--- src/rtl/copy_cmd_dispatch.sv ---
// copy_cmd_dispatch: descriptor FIFO and start/done sequencer in front of the copy engine; watchdog via COPY_DISPATCH_WATCHDOG_EN
module copy_cmd_dispatch #(
   parameter int DEPTH   = 8,
   parameter int CNT_W   = 32,
   parameter int TIMEOUT = 4096
) (
   input  logic                     clk,
   input  logic                     rst_n,
   input  logic                     cmd_valid,
   output logic                     cmd_ready,
   input  logic [63:0]              cmd_src,
   input  logic [63:0]              cmd_dst,
   output logic [63:0]              eng_src_addr,
   output logic [63:0]              eng_dst_addr,
   output logic                     eng_start,
   input  logic                     eng_done,
   output logic                     busy,
   output logic [$clog2(DEPTH):0]   fifo_level,
   output logic [CNT_W-1:0]         cmpl_count,
   output logic                     err
);
   localparam int AW = $clog2(DEPTH);
   typedef enum logic {S_IDLE, S_WAIT} state_t;
   state_t        state_q, state_d;
   logic [127:0]  mem [DEPTH];
   logic [AW-1:0] rd_ptr, wr_ptr;
   logic          push, pop, load, done_ok, timeout;
   assign cmd_ready = fifo_level != (AW+1)'(DEPTH);
   assign push      = cmd_valid && cmd_ready;
   assign done_ok   = state_q == S_WAIT && eng_done;
   assign pop       = done_ok || timeout;
   assign busy      = fifo_level != '0 || state_q != S_IDLE;
`ifdef COPY_DISPATCH_WATCHDOG_EN
   localparam int WW = $clog2(TIMEOUT+1);
   logic [WW-1:0] wd_cnt;
   logic          err_q;
   // a done in the final watchdog cycle wins over the timeout
   assign timeout = state_q == S_WAIT && !eng_done && wd_cnt == WW'(TIMEOUT-1);
   assign err     = err_q;
   // watchdog cycle counter and sticky error
   always_ff @(posedge clk)
      if (!rst_n) begin
         wd_cnt <= '0;
         err_q  <= 1'b0;
      end else begin
         wd_cnt <= load ? '0 : state_q == S_WAIT ? wd_cnt + 1'b1 : wd_cnt;
         if (timeout) err_q <= 1'b1;
      end
`else
   assign timeout = 1'b0;
   assign err     = 1'b0;
`endif
   // descriptor storage; contents need no reset since pointers define validity
   always_ff @(posedge clk)
      if (push) mem[wr_ptr] <= {cmd_src, cmd_dst};
   // FIFO pointers and level; the head is popped only when its transfer ends
   always_ff @(posedge clk)
      if (!rst_n) begin
         rd_ptr     <= '0;
         wr_ptr     <= '0;
         fifo_level <= '0;
      end else begin
         if (push) wr_ptr <= wr_ptr + 1'b1;
         if (pop) rd_ptr <= rd_ptr + 1'b1;
         fifo_level <= fifo_level + (AW+1)'(push) - (AW+1)'(pop);
      end
   // FSM state register
   always_ff @(posedge clk)
      if (!rst_n) state_q <= S_IDLE;
      else state_q <= state_d;
   // FSM next state
   always_comb
      state_d = state_q == S_IDLE ? (fifo_level != '0 ? S_WAIT : S_IDLE) : (pop ? S_IDLE : S_WAIT);
   // FSM output decode: issue the head when idle and something is queued
   always_comb
      load = state_q == S_IDLE && fifo_level != '0;
   // registered engine interface; addresses move only when a descriptor is issued
   always_ff @(posedge clk)
      if (!rst_n) begin
         eng_start    <= 1'b0;
         eng_src_addr <= '0;
         eng_dst_addr <= '0;
      end else begin
         eng_start <= load;
         if (load) {eng_src_addr, eng_dst_addr} <= mem[rd_ptr];
      end
   // completion counter, wraps naturally
   always_ff @(posedge clk)
      if (!rst_n) cmpl_count <= '0;
      else if (done_ok) cmpl_count <= cmpl_count + 1'b1;
endmodule

--- config.mk ---
export PLATFORM = ihp-sg13g2
export DESIGN_NAME = copy_cmd_dispatch
export DESIGN_NICKNAME = d
export VERILOG_FILES = /design/src/rtl/copy_cmd_dispatch.sv
export SDC_FILE = /design/constraint.sdc
export NUM_CORES = 1
export LEC_CHECK = 0
export BUFFER_PORTS_ARGS = -buffer_cell sg13g2_buf_4
export CORE_MARGIN = 20
export CORE_UTILIZATION = 52
export DETAILED_ROUTE_END_ITERATION = 8
export PLACE_DENSITY = 0.69
export SYNTH_ARGS = -nofsm -noshare
export SYNTH_HDL_FRONTEND = slang
export SYNTH_SLANG_ARGS = --single-unit
--- constraint.sdc ---
create_clock -name clk -period 1.95 [get_ports clk]
set_input_delay 0.585 -clock clk [delete_from_list [all_inputs] [get_ports clk]]
set_output_delay 0.585 -clock clk [all_outputs]
set_load 0.01 [all_outputs]
# ---- Word-level counts from Yosys, hierarchy flattened
# Memory sizes are Yosys's and may differ from the RTL's. A register that Yosys moved wholly into a read port is not among the register bits.
# Index checks and enable logic that the tools add are counted.
dict set report totals {
  register_bits 44
  mem_bits_rw 1024
  input_bits 132
  output_inout_bits 168
  wordCells 25
  n_memories 1
}
dict set report op_classes {
  n_addsub 5
  n_eq_ne 1
  n_mux 5
  bitwise_logic 1
  n_reduce_logical 6
}
# name words width rd rd_clocked_by_memory_dff wr line_no
set memory_table {}
lappend memory_table {mem 8 128 1 1 1 25} ;# logic [127:0] mem [DEPTH];
# cell count
set ops {}
lappend ops {{$add 32x1->32 const B} 1}
lappend ops {{$add 3x1->3 const B} 2}
lappend ops {{$mux 1} 5}
lappend ops {{$add 4x1->4} 1}
lappend ops {{$ne 4x4->1 const B} 1}
lappend ops {{$reduce_bool 4->1} 1}
lappend ops {{$sub 4x1->4} 1}
lappend ops {{$logic_and 1x1->1} 3}
lappend ops {{$logic_not 1->1} 1}
lappend ops {{$logic_or 1x1->1} 1}
lappend ops {{$not 1->1} 1}

# ---- Logic depth before layout (Yosys ltp)
# Gate-level depths: netlist of run 1.
dict set report depth {
  ltp_word 4
  ltp_mapped 10
  depth_no_buf 5
}

# ---- Least setup slack after synthesis of run 1
# OpenSTA, ideal clock, no wires.
dict set report synth_timing {
  kind {in2reg}
  from {in cmd_valid}
  to {mem mem[1][100]}
  setup_time_ns 0.118
  arrival_time_ns 1.501
  required_time_ns 1.832
  setup_slack_ns 0.331
  stages 10
  n_path_buf 5
  path_cell_list {buf_8 inv_1 a21oi_2 and2_1 buf_2 nand3_1 buf_8 buf_16 buf_16 mux2_1}
}
dict set report synth_between {
  elab_chain_cells 3
}
# element line_no
set synth_rtl {}
lappend synth_rtl {{start: declaration} 9} ;# input logic cmd_valid,
lappend synth_rtl {{$logic_and 1x1->1} 29} ;# assign push = cmd_valid && cmd_ready;
lappend synth_rtl {{$mux 1} 55} ;# if (push) mem[wr_ptr] <= {cmd_src, cmd_dst};
lappend synth_rtl {{$mux 1 (implied by the code)} 55}
lappend synth_rtl {{end: declaration} 25}
# No other way between the ends.

# ---- Worst setup path after layout of run 1
dict set report layout_timing {
  from {reg state_q}
  to {out busy}
}
dict set report layout_between {
  elab_chain_cells 1
}
# element line_no
set layout_rtl {}
lappend layout_rtl {{start: declaration} 24} ;# state_t state_q, state_d;
lappend layout_rtl {{start signal: assignment} 70} ;# else state_q <= state_d;
lappend layout_rtl {{$logic_or 1x1->1} 32} ;# assign busy = fifo_level != '0 || state_q != S_IDLE;
lappend layout_rtl {{end: declaration} 17} ;# output logic busy,
# No other way between the ends.

==> results.py, run 1 <==
metrics = {
    "setup_path": {
        "crit_type": "flop to primary output",
        "cp-end-kind": "primary output",
        "worstPathArrival_ns": 1.19,
        "cp_slowest_cell": "dfrbpq_1",
        "rr_worst_depth": 10,
        "start_kind": "flop",
        "path_cells": "buf_1 -> nand2b_1 -> buf_4",
        "cpPeakStageDelay_ns": 0.39,
        "cp.required_ns": 1.36,
        "critical_path.max_fanout": 7,
    },
    "sta": {
        "fin_crit_ns": 1.78,
        "clock.fmax_mhz": 563,
        "finalCritPeriodShare": 0.911,
        "hold_viol": 0,
        "rsz0062_at_grt": "no",
        "skew_ns": 0.00606,
        "setup_tns_ns": 0,
        "finalSetupViolCount": 0,
        "relSlewSlack": 0.856,
        "slew_violations": 0,
        "drv_fanout": 1,
        "worstMarginPinSlew_ns": 0.360,
    },
    "synth": {
        "yosysSeqAreaShare": 0.587,
        "synth.avg_cell_area_sq_um": 27.8,
        "post_synth_main_area_contributors": "dfrbpq_1 (59%), mux2_1 (19%), mux4_1 (9.8%)",
        "synth-xor-area-share": 0.00538,
        "synth.largest_area_cell": "dfrbpq_1",
        "yosys.area_share.simple": 0.0235,
        "synth-warning-count": 1,
        "synth-seq-cells": 1196,
        "yosys.cell_count.top_type": "dfrbpq_1",
        "postSynthCellCount": 3591,
        "synth_compound_area_frac": 0.0363,
        "synth_comb_area_leader": "multiplexers",
        "synthFlopType": "dfrbpq_1",
        "ys_types": 35,
        "synth_common_cells": "dfrbpq_1 (1196), mux2_1 (1026), o21ai_1 (260)",
        "muxShareOfSynthArea": 0.284,
        "yosysTopAreaCellShare": 0.587,
        "syn-cell-area_sq_um": 99700,
    },
    "detailed_routing": {
        "drc": 0,
        "drt-pass1-iter-count": 4,
        "vias_per_cell": 5.69,
        "wirelength_mm": 170,
        "vias": 30319,
        "drt-initial-drc-count": 1071,
        "routedWlPerCell_um": 31.8,
        "ant_nets": 0,
    },
    "placed_design": {
        "dp_hpwl_mm": 128,
        "port_buffers": 298,
        "place_area_sq_um": 112000,
        "gp_congestion": 0.500,
    },
    "clock_tree": {
        "clkTransAtPathRegs_ns": 0.02,
        "insertion_delay_ns": 0.42,
        "tritoncts.num_buffers": 199,
        "postCtsHoldBufs": 0,
        "clockBufferDepth": 4,
        "cts_tree": "done",
        "cts_max_level": 5,
        "root_buffer": "buf_16",
        "cts.sinks": 1196,
    },
    "die": {
        "ios": 300,
        "rows": 115,
        "start_util": 0.524,
        "core_sq_um": 190000,
        "die_x_um": 478,
        "dieArea_sq_um": 228000,
        "die_h_um": 478,
        "tap_cells": 0,
    },
    "global_route": {
        "grt_use_total": 0.0948,
        "grt_pass1_wl_mm": 256,
        "antenna_found_initial": 0,
        "grt_pass1_vias": 33925,
        "overflow": 0,
        "grt_max_degree": 17,
    },
    "power_and_ir_drop": {
        "leakage_nw": 5310,
        "irDropWorstVdd_uv": 24100,
        "powerDensity_nw_per_um2": 657,
    },
    "finish": {
        "drive_above_1_share": 0.147,
        "nFillCells": 8287,
        "n_antenna_cell": 0,
        "final_area_sq_um": 122000,
        "final_net_count": 5455,
        "area_delta_synth_final_pct": 22.3,
    },
    "worst_hold_path": {
        "hp-class": "flop to flop",
        "whs_path_depth": 1,
    },
    "outcome": {
        "status": "complete, but fails checks",
        "violations": "max-fanout violations",
    },
    "run": {
        "max_cap_viol_count": 0,
    },
}
## logic make-up after synthesis
group                  count (synthesis)
AO/OA/AOI/OAI                        397
XOR/XNOR                              37
buffers and inverters                427
flip-flops                          1196
multiplexers                        1282
other                                  2
AND/OR/NAND/NOR                      250
## state kept, by name (all words and copies together), names as in the netlist
signal        cells
eng_src_addr     64
fifo_level        4
rd_ptr            3
wr_ptr            3
eng_dst_addr     64
state_q           1
eng_start         1
mem            1024
cmpl_count       32
## per-layer routing
| layer | up-vias | track usage | wire (um) |
|---|---|---|---|
| Metal5 | - | 0 | 0 |
| Metal3 | 163 | 0.160 | 77700 |
| Metal4 | 0 | 0.0000725 | 894 |
| Metal2 | 13619 | 0.225 | 90900 |
| Metal1 | 16537 | - | - |
## what timing repair did
item | CTS | global route
gates resized for setup | 0 | 0
setup buffers | 0 | 1
endpoints found under the setup margin | 0 | 1
## critical path, delay by kind of cell (launching register included)
kind,cells,cell delay (ns)
flip-flops,1,0.39
buffers and inverters,2,0.28
AND/OR/NAND/NOR,1,0.10
## cell usage in the layout (no fill, tap or decap), types with 3 or more instances in the layout
master    count
buf_8       107
nand2b_1    132
nand4_1      16
or3_1         3
tiehi      1196
nor3_1        3
nand3_1      16
nand2_1      11
nor4_2        4
and3_1        3
xor2_1       21
a21oi_1     134
mux2_1     1026
o21ai_1     260
and2_1       12
buf_4       348
nor3_2        5
dfrbpq_1   1196
inv_1         5
nor2_1       37
buf_16      218
xnor2_1      16
buf_1       198
buf_2        96
mux4_1      256
## power by group
group	total, mW	switching (mW)	internal (mW)
registers	43.8	2.23	41.6
logic	13.3	5.07	8.20
clock network	23.1	7.50	15.6
total	80.2	14.8	65.3
## final timing paths
| kind | start | endpoint | slack, ns |
|---|---|---|---|
| worst max-delay path | state_q | busy | 0.17 |
| worst min-delay path | mem[1][18] | mem[1][18] | 0.31 |
| worst max register to register | fifo_level[0] | mem[2][37] | 0.18 |
| worst min register to register | mem[1][18] | mem[1][18] | 0.31 |
## through the flow
stage               instances  setup slack (ns)  hold slack (ns)   util  total power, mW
finish                   5332             0.173            0.312  0.641             80.2
global route             5332            0.0150            0.277  0.641             82.8
CTS                      5331            0.0623            0.273  0.641             80.6
detailed placement       5121            -0.138            0.309  0.591             57.4
global placement         5120            0.0773            0.308  0.591             57.1
floorplan                4786             0.331            0.299      -             52.8
## cell type report
class / instances / area (sq um) / area share
Multi-Input combinational cell: 1966 / 34900 / 0.286
Tie cell: 1197 / 8690 / 0.0712
Timing Repair Buffer: 758 / 10300 / 0.0844
Clock buffer: 209 / 9480 / 0.0777
Inverter: 5 / 27.2 / 0.000223
Sequential cell: 1196 / 58600 / 0.480
Clock inverter: 1 / 10.9 / 0.0000893
No activity file was read; power rests on OpenSTA's default activity.
==> run 2, diff against run 1 <==
--- a/config.mk
+++ b/config.mk
@@ -10,6 +10,7 @@
 export CORE_UTILIZATION = 52
 export DETAILED_ROUTE_END_ITERATION = 8
 export PLACE_DENSITY = 0.69
+export REMOVE_ABC_BUFFERS = 1
 export SYNTH_ARGS = -nofsm -noshare
 export SYNTH_HDL_FRONTEND = slang
 export SYNTH_SLANG_ARGS = --single-unit
==> run 2 against run 1 <==
Against the previous run: the run still ends with max-fanout violations unresolved; cell count rose by 0.24%; critical endpoint unchanged; setup slack improved by 0.042 ns; largest power group unchanged; combinational power hardly changed; via count down 0.58%; highest routed layer unchanged; final area is 0.12% lower; maximum frequency up 2.4%.
==> results.py, run 2 (synthesis results as in run 1) <==
metrics = {
    "die": {
        "dieArea_sq_um": 228000,
        "core_sq_um": 190000,
        "start_util": 0.524,
        "rows": 115,
        "die_x_um": 478,
        "die_h_um": 478,
        "ios": 300,
        "tap_cells": 0,
    },
    "clock_tree": {
        "cts_tree": "done",
        "clkTransAtPathRegs_ns": 0.02,
        "cts_max_level": 5,
        "cts.sinks": 1196,
        "tritoncts.num_buffers": 199,
        "clockBufferDepth": 4,
        "root_buffer": "buf_16",
        "insertion_delay_ns": 0.41,
    },
    "placed_design": {
        "dp.cells": 5133,
        "gp_congestion": 0.508,
        "dp_hpwl_mm": 126,
        "port_buffers": 298,
        "place_area_sq_um": 112000,
    },
    "global_route": {
        "grt_max_degree": 17,
        "overflow": 0,
        "grt_use_total": 0.0935,
        "grt_pass1_vias": 33761,
        "antenna_found_initial": 0,
        "grt_pass1_wl_mm": 253,
    },
    "setup_path": {
        "start_kind": "flop",
        "cp-end-kind": "primary output",
        "worstPathArrival_ns": 1.15,
        "critical_path.max_fanout": 6,
        "path_cells": "nor3_2 -> nor2b_2 -> nand2b_1 -> buf_4",
        "crit_family": "simple AND/OR/NAND/NOR gates",
        "cp.required_ns": 1.36,
        "rr_worst_depth": 8,
        "crit_type": "flop to primary output",
        "rr_endpoint": "mem[0][4]",
        "cpPeakStageDelay_ns": 0.25,
        "cp_slowest_cell": "dfrbpq_1",
        "r2r_slack_ns": 0.34,
        "regToRegStartpoint": "fifo_level[0]",
        "crit_buf_inv": 1,
    },
    "sta": {
        "hold_viol": 0,
        "whs_ns": 0.313,
        "fin_crit_ns": 1.74,
        "relSlewSlack": 0.824,
        "rsz0062_at_grt": "no",
        "clock.fmax_mhz": 576,
        "worstMarginPinSlew_ns": 0.442,
        "finalSetupViolCount": 0,
        "skew_ns": 0.0106,
        "slew_violations": 0,
        "drv_fanout": 1,
        "finalCritPeriodShare": 0.890,
    },
    "power_and_ir_drop": {
        "power_frac_seq": 0.547,
        "leakage_nw": 5290,
        "powerDensity_nw_per_um2": 657,
        "intPower_mw": 65.3,
        "irDropWorstVdd_uv": 25000,
        "power_frac_comb": 0.164,
        "p_total_mw": 80.0,
        "clockPowerShare": 0.289,
        "p_switching_mw": 14.7,
        "switching_share": 0.184,
    },
    "detailed_routing": {
        "vias": 30142,
        "drt-initial-drc-count": 1057,
        "drt-pass1-iter-count": 4,
        "vias_per_cell": 5.64,
        "routedWlPerCell_um": 31.5,
        "drc": 0,
        "wirelength_mm": 168,
        "ant_nets": 0,
    },
    "finish": {
        "regMostFlops": "mem",
        "nFillCells": 8427,
        "final_cells": 5345,
        "reg_top3": "mem x1024, eng_dst_addr x64, eng_src_addr x64",
        "area_delta_synth_final_pct": 22.1,
        "final_area_sq_um": 122000,
        "fin_util": 0.640,
        "n_antenna_cell": 0,
        "layout_common_cells": "dfrbpq_1 (1196), tiehi (1196), mux2_1 (1026), buf_4 (362), o21ai_1 (260)",
        "largest_reg_flops": 1024,
        "drive_above_1_share": 0.145,
        "final_net_count": 5468,
    },
    "outcome": {
        "violations": "max-fanout violations",
        "status": "complete, but fails checks",
    },
    "worst_hold_path": {
        "hold_path_startpoint": "mem[1][15]",
        "hold_end": "mem[1][15]",
        "hp-class": "flop to flop",
        "whs_path_depth": 1,
    },
    "run": {
        "max_cap_viol_count": 0,
    },
}
## run 2: layout make-up
class	instances	area [sq um]	area share
inverter	5	27.2	0.000223
clock inverter	1	10.9	0.0000894
multi-input combinational	1966	34900	0.286
timing repair buffer	771	10100	0.0832
sequential	1196	58600	0.481
clock buffer	209	9480	0.0778
tie	1197	8690	0.0713
## run 2: power groups by stage
stage | combinational, mW | sequential, mW | clock, mW
after floorplan | 9.17 | 42.1 | 0
after global placement | 13.0 | 43.9 | 0
after detailed placement | 13.2 | 44.1 | 0
after CTS | 13.3 | 43.8 | 23.4
after global routing | 14.3 | 44.2 | 24.2
final | 13.1 | 43.8 | 23.1
## run 2: layer usage
| metal | wire (um) | part of all wire | GRT usage |
|---|---|---|---|
| Metal5 | 0 | 0 | 0 |
| Metal4 | 939 | 0.0056 | 0 |
| Metal3 | 78100 | 0.46 | 0.161 |
| Metal2 | 89200 | 0.53 | 0.218 |
## run 2: worst register-to-register path: stages, from the launching register on
cell and delay, ns:
dfrbpq_1 0.27, nor3_2 0.09, buf_1 0.09, a21oi_2 0.13, nand2b_2 0.14, nor3_2 0.17
buf_8 0.15, buf_1 0.22, mux2_1 0.22
## run 2: timing repair
item,in CTS,in global routing
endpoints found under the setup margin,0,1
hold buffers,0,0
resized for setup,0,1
setup buffers,0,2
## run 2: how the worst max path moves through the flow
stage / slack [ns] / end / depth (start not counted) / startpoint
after floorplan: -7.07 / eng_dst_addr[0] / 4 / rd_ptr[0]
after global placement: 0.06 / mem[0][62] / 9 / cmd_valid
after detailed placement: 0.02 / mem[0][62] / 9 / cmd_valid
after CTS: 0.02 / busy / 4 / fifo_level[2]
after global routing: 0.04 / busy / 4 / fifo_level[0]
final: 0.21 / busy / 4 / fifo_level[0]
## run 2: metrics by stage
| stage | setup WS, ns | setup TNS, ns |
|---|---|---|
| detailed placement | 0.0225 | 0 |
| global route | 0.0395 | 0 |
| CTS | 0.0153 | 0 |
| finish | 0.215 | 0 |
| global placement | 0.0594 | 0 |
| floorplan | -7.07 | -3550.18 |
==> run 3, diff against run 2 <==
--- a/config.mk
+++ b/config.mk
@@ -9,7 +9,7 @@
 export CORE_MARGIN = 20
 export CORE_UTILIZATION = 52
 export DETAILED_ROUTE_END_ITERATION = 8
-export PLACE_DENSITY = 0.69
+export PLACE_DENSITY = 0.72
 export REMOVE_ABC_BUFFERS = 1
 export SYNTH_ARGS = -nofsm -noshare
 export SYNTH_HDL_FRONTEND = slang
==> run 3 against run 2 <==
Against the previous run: core utilization about the same; highest routed layer unchanged; count of clock-buffer cells in the layout is the same; power barely moved; cell count about the same; the flow still finishes with violations (max-fanout violations); die area did not move; routed wire length shrank 0.37%; final area hardly changed; clock skew is 0.0038 ns higher; register-to-register slack improved by 0.04 ns; via count up 0.34%; combinational power barely moved.
==> results.py, run 3 (synthesis results as in run 1) <==
metrics = {
    "sta": {
        "setup_tns_ns": 0,
        "clock.fmax_mhz": 569,
        "whs_ns": 0.314,
        "skew_ns": 0.0144,
        "finalSetupViolCount": 0,
        "hold_viol": 0,
        "rsz0062_at_grt": "no",
        "setup_slack_ns": 0.192,
        "relSlewSlack": 0.835,
        "slew_violations": 0,
        "finalCritPeriodShare": 0.902,
        "worstMarginPinSlew_ns": 0.414,
        "fin_crit_ns": 1.76,
        "drv_fanout": 1,
    },
    "die": {
        "die_h_um": 478,
        "rows": 115,
        "core_sq_um": 190000,
        "dieArea_sq_um": 228000,
        "start_util": 0.524,
        "tap_cells": 0,
        "die_x_um": 478,
        "ios": 300,
    },
    "setup_path": {
        "cp-end-kind": "primary output",
        "worstPathArrival_ns": 1.17,
        "cp_slowest_cell": "dfrbpq_1",
        "path_cells": "nor3_2 -> nor2b_1 -> nand2b_1 -> buf_4",
        "start_kind": "flop",
        "crit_family": "simple AND/OR/NAND/NOR gates",
        "cpPeakStageDelay_ns": 0.23,
        "crit_buf_inv": 1,
        "r2r_slack_ns": 0.38,
        "crit_type": "flop to primary output",
        "cp.required_ns": 1.36,
        "critical_path.max_fanout": 6,
    },
    "power_and_ir_drop": {
        "powerDensity_nw_per_um2": 656,
        "switching_share": 0.184,
        "irDropWorstVdd_uv": 21600,
        "p_total_mw": 80.0,
        "clockPowerShare": 0.289,
        "intPower_mw": 65.3,
        "power_frac_seq": 0.547,
        "power_frac_comb": 0.164,
        "p_switching_mw": 14.7,
        "leakage_nw": 5300,
    },
    "clock_tree": {
        "insertion_delay_ns": 0.42,
        "cts.sinks": 1196,
        "clockBufferDepth": 4,
        "cts_max_level": 5,
        "tritoncts.num_buffers": 199,
        "root_buffer": "buf_16",
        "clkTransAtPathRegs_ns": 0.02,
        "cts_tree": "done",
    },
    "outcome": {
        "status": "complete, but fails checks",
        "violations": "max-fanout violations",
    },
    "detailed_routing": {
        "drt-initial-drc-count": 1034,
        "metal4WireLength_um": 835,
        "metal3_length_mm": 78.2,
        "drc": 0,
        "vias_per_cell": 5.66,
        "wl_metal2_mm": 88.5,
        "vias": 30244,
        "routedWlPerCell_um": 31.4,
        "drt-pass1-iter-count": 4,
        "wirelength_mm": 168,
        "ant_nets": 0,
    },
    "finish": {
        "reg_top3": "mem x1024, eng_dst_addr x64, eng_src_addr x64",
        "fin_util": 0.640,
        "nFillCells": 8366,
        "final_net_count": 5466,
        "drive_above_1_share": 0.143,
        "regMostFlops": "mem",
        "layout_common_cells": "dfrbpq_1 (1196), tiehi (1196), mux2_1 (1026), buf_4 (358), o21ai_1 (260)",
        "area_delta_synth_final_pct": 22.1,
        "multi_input_area_sq_um": 34900,
        "final_area_sq_um": 122000,
        "largest_reg_flops": 1024,
        "final_cells": 5343,
        "final-seq-area_sq_um": 58600,
        "n_antenna_cell": 0,
    },
    "global_route": {
        "antenna_found_initial": 0,
        "grt_pass1_vias": 34043,
        "overflow": 0,
        "grt_max_degree": 17,
        "grt_use_total": 0.0939,
        "grt_pass1_wl_mm": 255,
    },
    "run": {
        "max_cap_viol_count": 0,
    },
    "placed_design": {
        "dp_hpwl_mm": 126,
        "port_buffers": 298,
        "gp_congestion": 0.510,
        "dp.cells": 5130,
        "dp_slack_ns": 0.0613,
        "place_area_sq_um": 112000,
    },
    "worst_hold_path": {
        "hp-class": "flop to flop",
    },
}
-- run 3: cell types whose count changed in the layout (fill, tap and decap cells not counted) --
cell and change:
buf_2 -6, buf_8 -4, buf_1 +8, buf_4 -4, nor2b_2 -1, nor2b_1 +1, buf_16 +4
-- run 3: power by group through the flow --
stage | registers, mW | logic [mW] | clock network [mW]
finish | 43.8 | 13.1 | 23.1
global route | 44.3 | 14.3 | 24.2
CTS | 43.8 | 13.3 | 23.3
detailed placement | 44.1 | 13.2 | 0
global placement | 43.9 | 13.0 | 0
floorplan | 42.1 | 9.17 | 0
-- run 3: layout make-up --
class	count	share of cell area
timing repair buffer	769	0.0835
tie	1197	0.0713
sequential	1196	0.481
clock inverter	1	0.0000894
clock buffer	209	0.0778
inverter	5	0.000223
multi-input combinational	1966	0.286
-- run 3: per-layer routing --
metal | global-route usage | part of all wire | vias up
Metal5 | 0 | 0 | -
Metal2 | 0.219 | 0.53 | 13574
Metal4 | 0.000254 | 0.0050 | 0
Metal1 | - | - | 16544
Metal3 | 0.161 | 0.47 | 126
-- run 3: path summary, 6_finish.rpt --
kind / to / from / cells after the start
max: busy / fifo_level[0] / 4
min: mem[5][90] / mem[5][90] / 1
max reg2reg: mem[4][105] / fifo_level[0] / 8
min reg2reg: mem[5][90] / mem[5][90] / 1
-- run 3: timing repair --
| item | in CTS | in global routing |
|---|---|---|
| setup endpoints to repair | 0 | 1 |
| hold buffers | 0 | 0 |
| setup buffers | 0 | 3 |
| resized for setup | 0 | 0 |
-- run 3: worst reg2reg max path: stages (launching register included) --
cell	delay, ns
dfrbpq_1	0.25
nor3_2	0.08
buf_1	0.09
a21oi_2	0.15
nand2b_2	0.14
nor3_2	0.17
buf_8	0.14
buf_1	0.21
mux2_1	0.22
